**src/rtl/mem_decoder_pkg.sv**
```systemverilog
// mem_decoder_pkg: types and constants shared by the memory decoder slice.
//   state_t       decoder FSM states (IDLE, BUSY, ERR)
//   SLV_*         slave indices into the one-hot select / per-slave buses
//   NSLV          number of slaves
//   DEF_*         default region map and timeout limit
//   in_region()   half-open BASE <= addr < TOP test
package mem_decoder_pkg;

  typedef enum logic [1:0] {
    IDLE = 2'd0,
    BUSY = 2'd1,
    ERR  = 2'd2
  } state_t;

  localparam int unsigned NSLV      = 5;
  localparam int unsigned SLV_ROM   = 0;
  localparam int unsigned SLV_UART  = 1;
  localparam int unsigned SLV_CLINT = 2;
  localparam int unsigned SLV_CLIC  = 3;
  localparam int unsigned SLV_BRAM  = 4;

  localparam logic [31:0] DEF_ROM_BASE   = 32'h0000_0000;
  localparam logic [31:0] DEF_ROM_TOP    = 32'h0000_0100;
  localparam logic [31:0] DEF_UART_BASE  = 32'h0100_0000;
  localparam logic [31:0] DEF_UART_TOP   = 32'h0100_0004;
  localparam logic [31:0] DEF_CLINT_BASE = 32'h0200_0000;
  localparam logic [31:0] DEF_CLINT_TOP  = 32'h0200_C000;
  localparam logic [31:0] DEF_CLIC_BASE  = 32'h0300_0000;
  localparam logic [31:0] DEF_CLIC_TOP   = 32'h0300_1000;
  localparam logic [31:0] DEF_BRAM_BASE  = 32'h8000_0000;
  localparam logic [31:0] DEF_BRAM_TOP   = 32'h8010_0000;

  localparam int unsigned DEF_TIMEOUT_CYCLES = 255;

  // Offset-from-base compare: one subtractor and one comparator, and it
  // stays correct for a region starting at address 0.
  function automatic logic in_region(input logic [31:0] addr,
                                     input logic [31:0] base,
                                     input logic [31:0] top);
    return (addr - base) < (top - base);
  endfunction

endpackage

```
**src/rtl/mem_decoder_if.sv**
```systemverilog
// mem_decoder_if: bus between the arbiter memory port, the decoder and the
// SoC slaves.
//   memory_*  request from the arbiter / response back to it
//   slv_*     shared request to the slaves (one-hot slv_valid), per-slave
//             response data (slave i on slv_rdata[32i+31:32i]) and ready
// Modports: slave = decoder view, master = arbiter/slave-side environment.
interface mem_decoder_if;
  logic         memory_valid;
  logic         memory_instr;
  logic [31:0]  memory_addr;
  logic [31:0]  memory_wdata;
  logic [3:0]   memory_wstrb;
  logic [31:0]  memory_rdata;
  logic         memory_error;
  logic         memory_ready;

  logic [4:0]   slv_valid;
  logic         slv_instr;
  logic [31:0]  slv_addr;
  logic [31:0]  slv_wdata;
  logic [3:0]   slv_wstrb;
  logic [159:0] slv_rdata;
  logic [4:0]   slv_ready;

  modport slave (
    input  memory_valid, memory_instr, memory_addr, memory_wdata, memory_wstrb,
    output memory_rdata, memory_error, memory_ready,
    output slv_valid, slv_instr, slv_addr, slv_wdata, slv_wstrb,
    input  slv_rdata, slv_ready
  );

  modport master (
    output memory_valid, memory_instr, memory_addr, memory_wdata, memory_wstrb,
    input  memory_rdata, memory_error, memory_ready,
    input  slv_valid, slv_instr, slv_addr, slv_wdata, slv_wstrb,
    output slv_rdata, slv_ready
  );
endinterface

```
**src/rtl/mem_decoder_addr_region_match.sv**
```systemverilog
// addr_region_match: combinational region decode.
//   addr_i       absolute byte address of the request
//   host_addr_i  tohost address, always routed to BRAM
//   hit_o        one-hot slave select (all zero = unmapped)
//   base_o       base address to subtract for the selected slave
// Priority: host match, then BRAM, CLIC, CLINT, UART, ROM.
module addr_region_match
  import mem_decoder_pkg::*;
#(
  parameter logic [31:0] ROM_BASE   = DEF_ROM_BASE,
  parameter logic [31:0] ROM_TOP    = DEF_ROM_TOP,
  parameter logic [31:0] UART_BASE  = DEF_UART_BASE,
  parameter logic [31:0] UART_TOP   = DEF_UART_TOP,
  parameter logic [31:0] CLINT_BASE = DEF_CLINT_BASE,
  parameter logic [31:0] CLINT_TOP  = DEF_CLINT_TOP,
  parameter logic [31:0] CLIC_BASE  = DEF_CLIC_BASE,
  parameter logic [31:0] CLIC_TOP   = DEF_CLIC_TOP,
  parameter logic [31:0] BRAM_BASE  = DEF_BRAM_BASE,
  parameter logic [31:0] BRAM_TOP   = DEF_BRAM_TOP
) (
  input  logic [31:0]     addr_i,
  input  logic [31:0]     host_addr_i,
  output logic [NSLV-1:0] hit_o,
  output logic [31:0]     base_o
);

  always_comb begin
    hit_o  = '0;
    base_o = '0;
    if (addr_i == host_addr_i) begin
      hit_o[SLV_BRAM] = 1'b1;
      base_o          = BRAM_BASE;
    end else if (in_region(addr_i, BRAM_BASE, BRAM_TOP)) begin
      hit_o[SLV_BRAM] = 1'b1;
      base_o          = BRAM_BASE;
    end else if (in_region(addr_i, CLIC_BASE, CLIC_TOP)) begin
      hit_o[SLV_CLIC] = 1'b1;
      base_o          = CLIC_BASE;
    end else if (in_region(addr_i, CLINT_BASE, CLINT_TOP)) begin
      hit_o[SLV_CLINT] = 1'b1;
      base_o           = CLINT_BASE;
    end else if (in_region(addr_i, UART_BASE, UART_TOP)) begin
      hit_o[SLV_UART] = 1'b1;
      base_o          = UART_BASE;
    end else if (in_region(addr_i, ROM_BASE, ROM_TOP)) begin
      hit_o[SLV_ROM] = 1'b1;
      base_o         = ROM_BASE;
    end
  end

endmodule

```
**src/rtl/mem_decoder.sv**
```systemverilog
// mem_decoder: address decoder and response router between the arbiter
// memory port and the rom/uart/clint/clic/bram slaves. One outstanding
// transaction; request path and response outputs are combinational.
//   clock      system clock
//   reset      asynchronous, active-high reset
//   host_addr  tohost address, always routed to BRAM
//   bus        mem_decoder_if.slave: arbiter request/response + slave buses
// Optional: define MEM_DECODER_TIMEOUT_EN to force an error response after
// TIMEOUT_CYCLES BUSY cycles without the selected slave's ready.
module mem_decoder
  import mem_decoder_pkg::*;
#(
  parameter logic [31:0] ROM_BASE       = DEF_ROM_BASE,
  parameter logic [31:0] ROM_TOP        = DEF_ROM_TOP,
  parameter logic [31:0] UART_BASE      = DEF_UART_BASE,
  parameter logic [31:0] UART_TOP       = DEF_UART_TOP,
  parameter logic [31:0] CLINT_BASE     = DEF_CLINT_BASE,
  parameter logic [31:0] CLINT_TOP      = DEF_CLINT_TOP,
  parameter logic [31:0] CLIC_BASE      = DEF_CLIC_BASE,
  parameter logic [31:0] CLIC_TOP       = DEF_CLIC_TOP,
  parameter logic [31:0] BRAM_BASE      = DEF_BRAM_BASE,
  parameter logic [31:0] BRAM_TOP       = DEF_BRAM_TOP,
  parameter int unsigned TIMEOUT_CYCLES = DEF_TIMEOUT_CYCLES
) (
  input  logic         clock,
  input  logic         reset,
  input  logic [31:0]  host_addr,
  mem_decoder_if.slave bus
);

  state_t          state_q, state_d;
  logic [NSLV-1:0] sel_q, sel_d;
  logic [NSLV-1:0] hit;
  logic [31:0]     base;
  logic            mapped;
  logic            can_accept;
  logic            start_busy;
  logic            ready_sel;
  logic [31:0]     rdata_sel;

  addr_region_match #(
    .ROM_BASE  (ROM_BASE),   .ROM_TOP  (ROM_TOP),
    .UART_BASE (UART_BASE),  .UART_TOP (UART_TOP),
    .CLINT_BASE(CLINT_BASE), .CLINT_TOP(CLINT_TOP),
    .CLIC_BASE (CLIC_BASE),  .CLIC_TOP (CLIC_TOP),
    .BRAM_BASE (BRAM_BASE),  .BRAM_TOP (BRAM_TOP)
  ) u_match (
    .addr_i     (bus.memory_addr),
    .host_addr_i(host_addr),
    .hit_o      (hit),
    .base_o     (base)
  );

  assign mapped        = |hit;
  assign start_busy    = can_accept && bus.memory_valid && mapped;

  assign bus.slv_instr = bus.memory_instr;
  assign bus.slv_addr  = bus.memory_addr - base;
  assign bus.slv_wdata = bus.memory_wdata;
  assign bus.slv_wstrb = bus.memory_wstrb;

  // sel_q is one-hot, so masking ignores every ready/rdata but the selected one.
  assign ready_sel = |(bus.slv_ready & sel_q);

  always_comb begin
    rdata_sel = '0;
    for (int unsigned i = 0; i < NSLV; i++) begin
      if (sel_q[i]) rdata_sel = rdata_sel | bus.slv_rdata[32*i +: 32];
    end
  end

`ifdef MEM_DECODER_TIMEOUT_EN
  localparam int unsigned CNT_W =
    ($clog2(TIMEOUT_CYCLES + 1) > 8) ? $clog2(TIMEOUT_CYCLES + 1) : 8;
  logic [CNT_W-1:0] cnt_q, cnt_d;
  logic             timeout_hit;

  // cnt_q counts completed BUSY cycles, so the current one is cnt_q+1.
  assign timeout_hit = (cnt_q == CNT_W'(TIMEOUT_CYCLES - 1));

  always_comb begin
    cnt_d = cnt_q;
    if (start_busy)             cnt_d = '0;
    else if (state_q == BUSY)   cnt_d = cnt_q + 1'b1;
  end

  always_ff @(posedge clock or posedge reset) begin
    if (reset) cnt_q <= '0;
    else       cnt_q <= cnt_d;
  end
`else
  // Parameter kept for drop-in compatibility when the timeout is compiled out.
  logic unused_timeout_cycles;
  assign unused_timeout_cycles = |TIMEOUT_CYCLES;
`endif

  always_comb begin
    state_d          = state_q;
    sel_d            = sel_q;
    can_accept       = 1'b0;
    bus.slv_valid    = '0;
    bus.memory_ready = 1'b0;
    bus.memory_error = 1'b0;
    bus.memory_rdata = '0;

    case (state_q)
      IDLE: can_accept = 1'b1;
      BUSY: begin
        if (ready_sel) begin
          bus.memory_ready = 1'b1;
          bus.memory_rdata = rdata_sel;
          state_d          = IDLE;
          can_accept       = 1'b1;
        end
`ifdef MEM_DECODER_TIMEOUT_EN
        else if (timeout_hit) begin
          bus.memory_ready = 1'b1;
          bus.memory_error = 1'b1;
          state_d          = IDLE;
          can_accept       = 1'b1;
        end
`endif
      end
      ERR: begin
        bus.memory_ready = 1'b1;
        bus.memory_error = 1'b1;
        state_d          = IDLE;
        can_accept       = 1'b1;
      end
      default: state_d = IDLE;
    endcase

    // A response cycle doubles as an accept cycle for zero-bubble issue.
    if (can_accept && bus.memory_valid) begin
      if (mapped) begin
        bus.slv_valid = hit;
        sel_d         = hit;
        state_d       = BUSY;
      end else begin
        state_d = ERR;
      end
    end
  end

  always_ff @(posedge clock or posedge reset) begin
    if (reset) begin
      state_q <= IDLE;
      sel_q   <= '0;
    end else begin
      state_q <= state_d;
      sel_q   <= sel_d;
    end
  end

endmodule

```
**src/flat_wrapper.sv**
```systemverilog
// flat-port wrapper written by rule: the top's interface ports become plain ports
module mem_decoder_flat import mem_decoder_pkg::*;
#(
  parameter logic [31:0] ROM_BASE       = DEF_ROM_BASE,
  parameter logic [31:0] ROM_TOP        = DEF_ROM_TOP,
  parameter logic [31:0] UART_BASE      = DEF_UART_BASE,
  parameter logic [31:0] UART_TOP       = DEF_UART_TOP,
  parameter logic [31:0] CLINT_BASE     = DEF_CLINT_BASE,
  parameter logic [31:0] CLINT_TOP      = DEF_CLINT_TOP,
  parameter logic [31:0] CLIC_BASE      = DEF_CLIC_BASE,
  parameter logic [31:0] CLIC_TOP       = DEF_CLIC_TOP,
  parameter logic [31:0] BRAM_BASE      = DEF_BRAM_BASE,
  parameter logic [31:0] BRAM_TOP       = DEF_BRAM_TOP,
  parameter int unsigned TIMEOUT_CYCLES = DEF_TIMEOUT_CYCLES
)
  (clock, reset, host_addr, bus_memory_valid, bus_memory_instr, bus_memory_addr, bus_memory_wdata, bus_memory_wstrb, bus_memory_rdata, bus_memory_error, bus_memory_ready, bus_slv_valid, bus_slv_instr, bus_slv_addr, bus_slv_wdata, bus_slv_wstrb, bus_slv_rdata, bus_slv_ready);
  mem_decoder_if bus_i ();
  input  logic clock;
  input  logic reset;
  input  logic [31:0] host_addr;
  input wire logic [$bits(bus_i.memory_valid)-1:0] bus_memory_valid;
  input wire logic [$bits(bus_i.memory_instr)-1:0] bus_memory_instr;
  input wire logic [$bits(bus_i.memory_addr)-1:0] bus_memory_addr;
  input wire logic [$bits(bus_i.memory_wdata)-1:0] bus_memory_wdata;
  input wire logic [$bits(bus_i.memory_wstrb)-1:0] bus_memory_wstrb;
  output wire logic [$bits(bus_i.memory_rdata)-1:0] bus_memory_rdata;
  output wire logic [$bits(bus_i.memory_error)-1:0] bus_memory_error;
  output wire logic [$bits(bus_i.memory_ready)-1:0] bus_memory_ready;
  output wire logic [$bits(bus_i.slv_valid)-1:0] bus_slv_valid;
  output wire logic [$bits(bus_i.slv_instr)-1:0] bus_slv_instr;
  output wire logic [$bits(bus_i.slv_addr)-1:0] bus_slv_addr;
  output wire logic [$bits(bus_i.slv_wdata)-1:0] bus_slv_wdata;
  output wire logic [$bits(bus_i.slv_wstrb)-1:0] bus_slv_wstrb;
  input wire logic [$bits(bus_i.slv_rdata)-1:0] bus_slv_rdata;
  input wire logic [$bits(bus_i.slv_ready)-1:0] bus_slv_ready;
  assign bus_i.memory_valid = bus_memory_valid;
  assign bus_i.memory_instr = bus_memory_instr;
  assign bus_i.memory_addr = bus_memory_addr;
  assign bus_i.memory_wdata = bus_memory_wdata;
  assign bus_i.memory_wstrb = bus_memory_wstrb;
  assign bus_memory_rdata = bus_i.memory_rdata;
  assign bus_memory_error = bus_i.memory_error;
  assign bus_memory_ready = bus_i.memory_ready;
  assign bus_slv_valid = bus_i.slv_valid;
  assign bus_slv_instr = bus_i.slv_instr;
  assign bus_slv_addr = bus_i.slv_addr;
  assign bus_slv_wdata = bus_i.slv_wdata;
  assign bus_slv_wstrb = bus_i.slv_wstrb;
  assign bus_i.slv_rdata = bus_slv_rdata;
  assign bus_i.slv_ready = bus_slv_ready;
  mem_decoder #(.ROM_BASE(ROM_BASE), .ROM_TOP(ROM_TOP), .UART_BASE(UART_BASE), .UART_TOP(UART_TOP), .CLINT_BASE(CLINT_BASE), .CLINT_TOP(CLINT_TOP), .CLIC_BASE(CLIC_BASE), .CLIC_TOP(CLIC_TOP), .BRAM_BASE(BRAM_BASE), .BRAM_TOP(BRAM_TOP), .TIMEOUT_CYCLES(TIMEOUT_CYCLES)) u_core (.clock(clock), .reset(reset), .host_addr(host_addr), .bus(bus_i));
endmodule
```
**config.mk**
```make
export PLATFORM = ihp-sg13g2
export DESIGN_NAME = mem_decoder_flat
export DESIGN_NICKNAME = d
export VERILOG_FILES = /design/src/rtl/mem_decoder_pkg.sv /design/src/rtl/mem_decoder_if.sv /design/src/rtl/mem_decoder_addr_region_match.sv /design/src/rtl/mem_decoder.sv /design/src/flat_wrapper.sv
export SDC_FILE = /design/constraint.sdc
export NUM_CORES = 1
export LEC_CHECK = 0
export BUFFER_PORTS_ARGS = -buffer_cell sg13g2_buf_4
export CAP_MARGIN = 15
export CORE_UTILIZATION = 32
export DETAILED_ROUTE_END_ITERATION = 6
export HOLD_SLACK_MARGIN = 0.06
export PLACE_DENSITY_LB_ADDON = 0.15
export SLEW_MARGIN = 20
export SYNTH_ARGS = -nofsm -noshare
export SYNTH_HDL_FRONTEND = slang
export SYNTH_SLANG_ARGS = --single-unit
```
**constraint.sdc**
```tcl
create_clock -name clock -period 1.8 [get_ports clock]
set_clock_uncertainty 0.2 [all_clocks]
set_input_delay 0.27 -clock clock [delete_from_list [all_inputs] [get_ports clock]]
set_output_delay 0.27 -clock clock [all_outputs]
set_load 0.05 [all_outputs]
```
==> results of run 1 <==
==> layer usage <==
layer   part of all wire, %  wire length (um)  GRT usage [%]  up-vias
Metal5               0.0048                 1              0        -
Metal4                  2.8               597         0.0922        2
Metal3                   47              9810           21.1      103
Metal2                   50             10600           29.8     1729
Metal1                    -                 -              -     1746
==> power by group <==
group,internal [mW],switching [mW]
Sequential,0.202,0.00105
Clock,0.0625,0.0357
Combinational,0.357,0.187
==> registers in the layout (all words and copies together), names as in the netlist <==
signal / cells
u_core.state_q: 2
u_core.sel_q: 5
==> cell usage in the layout (no fill, tap or decap), types with 3 or more instances in the layout <==
master and n:
xnor2_1 33, buf_2 9, nand4_1 12, o21ai_1 6, nor4_2 6, a221oi_1 32, buf_4 278, buf_1 46
dfrbpq_1 5, buf_8 25, a21oi_2 3, buf_16 5, nor2b_1 3, nand3_1 4, inv_1 11, a21oi_1 35
a22oi_1 34, nor3_2 3, and2_1 37, nand2_1 5
==> through the flow <==
| stage | power (mW) | worst slack (ps) |
|---|---|---|
| after CTS | 0.808 | 6.46 |
| after detailed placement | 0.706 | -43.3 |
| after floorplan | 0.450 | 116 |
| after global placement | 0.697 | 0.879 |
| final | 0.846 | -37.6 |
| after global routing | 0.883 | -129 |
==> synth_stat cells <==
| master | instances |
|---|---|
| buf_1 | 90 |
| and2_1 | 37 |
| a21oi_1 | 36 |
| a22oi_1 | 34 |
| xnor2_1 | 33 |
| a221oi_1 | 32 |
| inv_1 | 12 |
| nand4_1 | 12 |
| dfrbpq_1 | 7 |
| nand2_1 | 6 |
| o21ai_1 | 6 |
| nor4_2 | 5 |
| nand3_1 | 4 |
| nor2b_1 | 4 |
| nand2b_1 | 3 |
| nor3_1 | 3 |
| nor4_1 | 3 |
| a21oi_2 | 2 |
| and3_1 | 2 |
| and4_1 | 2 |
| a21o_1 | 1 |
| mux2_1 | 1 |
| nand3b_1 | 1 |
| nor2_1 | 1 |
| or2_1 | 1 |
| or4_1 | 1 |
==> worst min-delay path by stage <==
stage,from,to,cells after the start,slack [ps]
6_report,u_core.sel_q[2],u_core.sel_q[2],2,150
4_1_cts,u_core.sel_q[2],u_core.sel_q[2],2,150
3_5_place_dp,u_core.sel_q[2],u_core.sel_q[2],2,140
3_3_place_gp,u_core.sel_q[2],u_core.sel_q[2],2,130
5_1_grt,u_core.sel_q[2],u_core.sel_q[2],2,170
2_1_floorplan,u_core.state_q[1],u_core.state_q[0],2,160
==> logic make-up (layout without fill, tap and decap cells) <==
kind of cell / after synthesis / in the layout / share of synthesized area (%)
simple gates: 85 / 85 / 23.7
flops: 7 / 7 / 9.29
mux: 1 / 1 / 0.492
xor+xnor: 33 / 33 / 13.0
compound gates: 111 / 111 / 34.0
buf+inv: 102 / 376 / 19.5
==> final cells by class <==
class / count / share of cell area, %
timing repair buffer: 360 / 62.4
multi-input combinational: 230 / 32.0
sequential: 7 / 4.14
inverter: 12 / 0.824
clock buffer: 3 / 0.520
clock inverter: 1 / 0.0650
==> critical path: stages <==
cell and delay, ps:
buf_16 60, xnor2_1 120, nand4_1 170, nor4_2 260, a21oi_2 150, buf_2 110
xnor2_1 120, buf_8 120
==> repair_timing <==
action,4_1_cts,5_1_grt
setup endpoints to repair,6,18
cloned,0,0
setup buffers,1,12
pin swaps,9,26
resized for setup,8,41
==> out/results.ini, run 1 <==
[synthesis]
yosysWarnings=1
seq_area_frac_synth_pct=9.29
syn_area_sq_um=3690
synth-seq-cells=7
synth_cell_types=26
netlist_top_cells_area=buf_1 (18%), xnor2_1 (13%), a221oi_1 (13%)
avgSynthCellArea_sq_um=10.9
synth.largest_area_cell=buf_1
synth_nets=608
yosys.area.top_type_share_pct=17.7
synth_cells=339

[layout]
syn2layout_area_growth_pct=127
final_nets=883
diodes=0
layout-drive-gt1-share_pct=54.8
design_area_sq_um=8370
final_cells=613
fillers=545
seqCellArea_sq_um=347
multi_input_area_sq_um=2680
utilization_pct=73.9

[setup_path]
endpoint=bus_slv_addr[31]
cp-end-kind=output port
regToRegSetupSlack_ps=230
cp.required_ps=1330
critical_path_class=in -> out
worstPathArrival_ps=1370
r2r_start=u_core.sel_q[2]
ff2ff_path_depth=9
crit_path_start=host_addr[17]
crit_path_max_fanout=3
cp-start-kind=input pin
rr_endpoint=u_core.sel_q[1]

[sta]
slew_viol_final=0
hold_viol=0
drv_fanout=0
fmax_mhz=544
setup_ws_ps=-37.6
setup_violations=3
rsz0062_at_grt=true
timing.hold.ws_ps=150
worst_slew_pin_slew_ps=225
relSlewSlack_pct=91.0
fin_crit_ps=1840
timing.setup.tns_ps=-64.3
fin_crit_sh_pct=102

[placement]
dpl_cell_area_sq_um=7810
io_buffers=302
place_inst=596
place_congestion=0.596
dp.final_hpwl_mm=18.7

[cts]
clock_latency_ps=160
htreeDepth=1
clk_pin_slew_ps=30
tritoncts=built
cts_sinks=7
cts.path.max_buffers=2
ctsRootBufferMaster=buf_4
hold_buffers=0
cts_made_buffers=3

[run]
drv_cap=0

[drt]
drt_wl_total_mm=21.0
viasPerCell=5.84
wl_per_cell_um=34.3
drtIter0Drc=251
dr.pass1.iters=4
drc=0
final_antenna_net_count=0
num_vias=3580

[grt]
grt_pass1_vias=3548
grt_pass1_wl_mm=27.8
grt_start_max_net_pins=9
grt_usage_pct=12.5
antenna_found_initial=0
grt-ovfl-total=0

[floorplan]
coreArea_sq_um=11300
dieHeight_um=142
chipWidth_um=142
die-area_sq_um=20300
initial_utilization_pct=32.6
taps=0
pin_count=377
row_count=28

[status]
status=complete, but fails checks
violations=setup timing

[worst_hold_path]
hold_class=reg -> reg

[power]
p_leak_nw=287
peakVddDrop_uv=1450
cellPowerDensity_nw_per_um2=101

Note: power is estimated with default switching activity, not from simulation.
==> run 2: changes to the inputs <==
--- a/config.mk
+++ b/config.mk
@@ -7,6 +7,7 @@
 export LEC_CHECK = 0
 export BUFFER_PORTS_ARGS = -buffer_cell sg13g2_buf_4
 export CAP_MARGIN = 15
+export CORE_ASPECT_RATIO = 1.1
 export CORE_UTILIZATION = 32
 export DETAILED_ROUTE_END_ITERATION = 6
 export HOLD_SLACK_MARGIN = 0.06
==> run 2 against run 1 <==
  * The run still ends with setup timing unresolved
  * Sequential share of layout area up 0.063 points
  * Non-clock buffer count up 15
  * Setup slack worse by 20 ps
  * Global-route usage up 0.24 points
  * Cell area down 0.98%
  * Clock power up 1%
  * Fmax down 1.1%
  * First-iteration DRC count down 2.8%
  * Core utilization up 0.42 points
  * Count of clock-buffer cells in the layout unchanged
  * Critical path depth up 1
==> out/results.ini, run 2 (synthesized netlist as in run 1, its figures left out) <==
[cts]
clock_latency_ps=160  ; about the same
clk_pin_slew_ps=40  ; about the same
ctsRootBufferMaster=buf_4
cts_made_buffers=3  ; unchanged
htreeDepth=1  ; unchanged
cts.path.max_buffers=2  ; unchanged
tritoncts=built
cts_sinks=7  ; unchanged

[grt]
antenna_found_initial=0  ; unchanged
grt-ovfl-total=0  ; unchanged
grt_pass1_wl_mm=28.1  ; +1.4%
grt_start_max_net_pins=9  ; unchanged
grt_pass1_vias=3486  ; -1.7%
grt_usage_pct=12.8  ; +0.24 points

[setup_path]
max_stage_delay_ps=220  ; -40 ps
critical_path_class=in -> out
slowest_stage=nor4_2
crit_path_max_fanout=5  ; +2
regToRegSetupSlack_ps=260  ; +30 ps
worstPathArrival_ps=1390  ; +20 ps
cp-start-kind=input pin
cp-end-kind=output port
cp.required_ps=1330  ; about the same
cp_cell_sequence=buf_4 -> xnor2_1 -> nand4_1 -> nor4_2 -> buf_2 -> a21oi_2 -> nor2b_1 -> nor3_2 -> buf_8

[placement]
place_congestion=0.660  ; +11%
place_inst=612  ; +2.7%
preCtsSetupSlack_ps=-163  ; -120 ps
io_buffers=302  ; unchanged
dp.final_hpwl_mm=18.3  ; -1.8%

[layout]
layout-drive-gt1-share_pct=53.8  ; -0.99 points
final_nets=898  ; +1.7%
utilization_pct=74.3  ; +0.42 points
layout_commonest_cell=buf_4
syn2layout_area_growth_pct=124
mostFrequentLayoutCells=buf_4 (290), buf_1 (59), and2_1 (36)
diodes=0  ; unchanged
largest_register=u_core.sel_q
top_regs=u_core.sel_q (5), u_core.state_q (2)
largest_reg_flops=5  ; unchanged
final_cells=628  ; +2.4%

[sta]
drv_fanout=0  ; unchanged
hold_viol=0  ; unchanged
setup_ws_ps=-57.2  ; -19.6 ps
fin_crit_ps=1860  ; +19.6 ps
fin_crit_sh_pct=103  ; +1.1 points
timing.setup.tns_ps=-189  ; -125 ps
relSlewSlack_pct=91.1  ; about the same
setup_violations=5  ; +2
rsz0062_at_grt=true
fmax_mhz=538  ; -1.1%
slew_viol_final=0  ; unchanged
worst_slew_pin_slew_ps=223  ; -1.57 ps

[power]
p_leak_nw=271  ; -5.4%
cellPowerDensity_nw_per_um2=101  ; -0.55%
peakVddDrop_uv=1060  ; -27%

[drt]
num_vias=3492  ; -2.5%
wl_per_cell_um=32.0  ; -6.7%
viasPerCell=5.56  ; -4.8%
drtIter0Drc=244  ; -2.8%
drc=0  ; unchanged
final_antenna_net_count=0  ; unchanged
dr.pass1.iters=4  ; unchanged
drt_wl_total_mm=20.1  ; -4.4%

[floorplan]
dieHeight_um=148  ; +3.7%
die-area_sq_um=20300  ; about the same
row_count=29  ; +3.6%
coreArea_sq_um=11200  ; -1.5%
taps=0  ; unchanged
pin_count=377  ; unchanged
initial_utilization_pct=33.1  ; +0.51 points
chipWidth_um=137  ; -3.5%

[status]
violations=setup timing
status=complete, but fails checks

[worst_hold_path]
hold_class=reg -> reg

[run]
drv_cap=0  ; unchanged

-- run 2: cell count changes in the layout (fill, tap and decap cells not counted), moves of 2 or more --
cell     previous run  this run
a21oi_1            35        33
a21oi_2             3         5
buf_1              46        59
buf_16              5         2
buf_2               9        12
buf_4             278       290
buf_8              25        15
-- run 2: final cells by class --
class / instances / area (sq um)
multi-input combinational: 230 / 2670
inverter: 12 / 68.9
fill: 547 / 2870
clock inverter: 1 / 5.44
sequential: 7 / 348
clock buffer: 3 / 43.5
timing repair buffer: 375 / 5150
-- run 2: final timing paths --
kind	from	endpoint	cells after the start
hold / removal	u_core.sel_q[0]	u_core.sel_q[0]	2
hold reg to reg	u_core.sel_q[0]	u_core.sel_q[0]	2
setup reg to reg	u_core.sel_q[2]	u_core.sel_q[1]	9
max in group asynchronous	reset	u_core.sel_q[4]	2
min in group asynchronous	reset	u_core.sel_q[3]	2
setup / recovery	bus_memory_addr[16]	bus_slv_addr[24]	9
-- run 2: timing repair --
item | 4_1_cts | 5_1_grt
pin swaps | 12 | 14
gates cloned | 0 | 0
setup buffers | 4 | 8
endpoints found under the setup margin | 20 | 27
endpoints found under the hold margin | 0 | 0
hold buffers | 0 | 0
gates resized for setup | 10 | 24
-- run 2: metrics by stage --
| stage | total power [mW] | hold slack [ps] | cell area, sq um |
|---|---|---|---|
| after floorplan | 0.450 | 157 | 3700 |
| after global placement | 0.704 | 149 | 7890 |
| after detailed placement | 0.714 | 157 | 7890 |
| after CTS | 0.820 | 169 | 8060 |
| after global routing | 0.865 | 163 | 8290 |
| final | 0.833 | 133 | 8290 |
-- run 2: critical path, delay by kind of cell --
family	cells	cell delay (ps)
xor gates and xnor gates	1	90
and+or+nand+nor	4	590
buffers and inverters	3	340
AOI/OAI and AO/OA	1	90
-- run 2: routing by layer --
metal	wire length (um)	share of wire, %	global-route usage, %
Metal5	0	0	0
Metal2	9420	47	29.4
Metal4	472	2.4	0.0699
Metal3	10200	51	22.5
-- run 2: power breakdown --
part | switching, mW | internal [mW]
logic | 0.184 | 0.346
registers | 0.00127 | 0.203
clock network | 0.0370 | 0.0625
total | 0.222 | 0.611
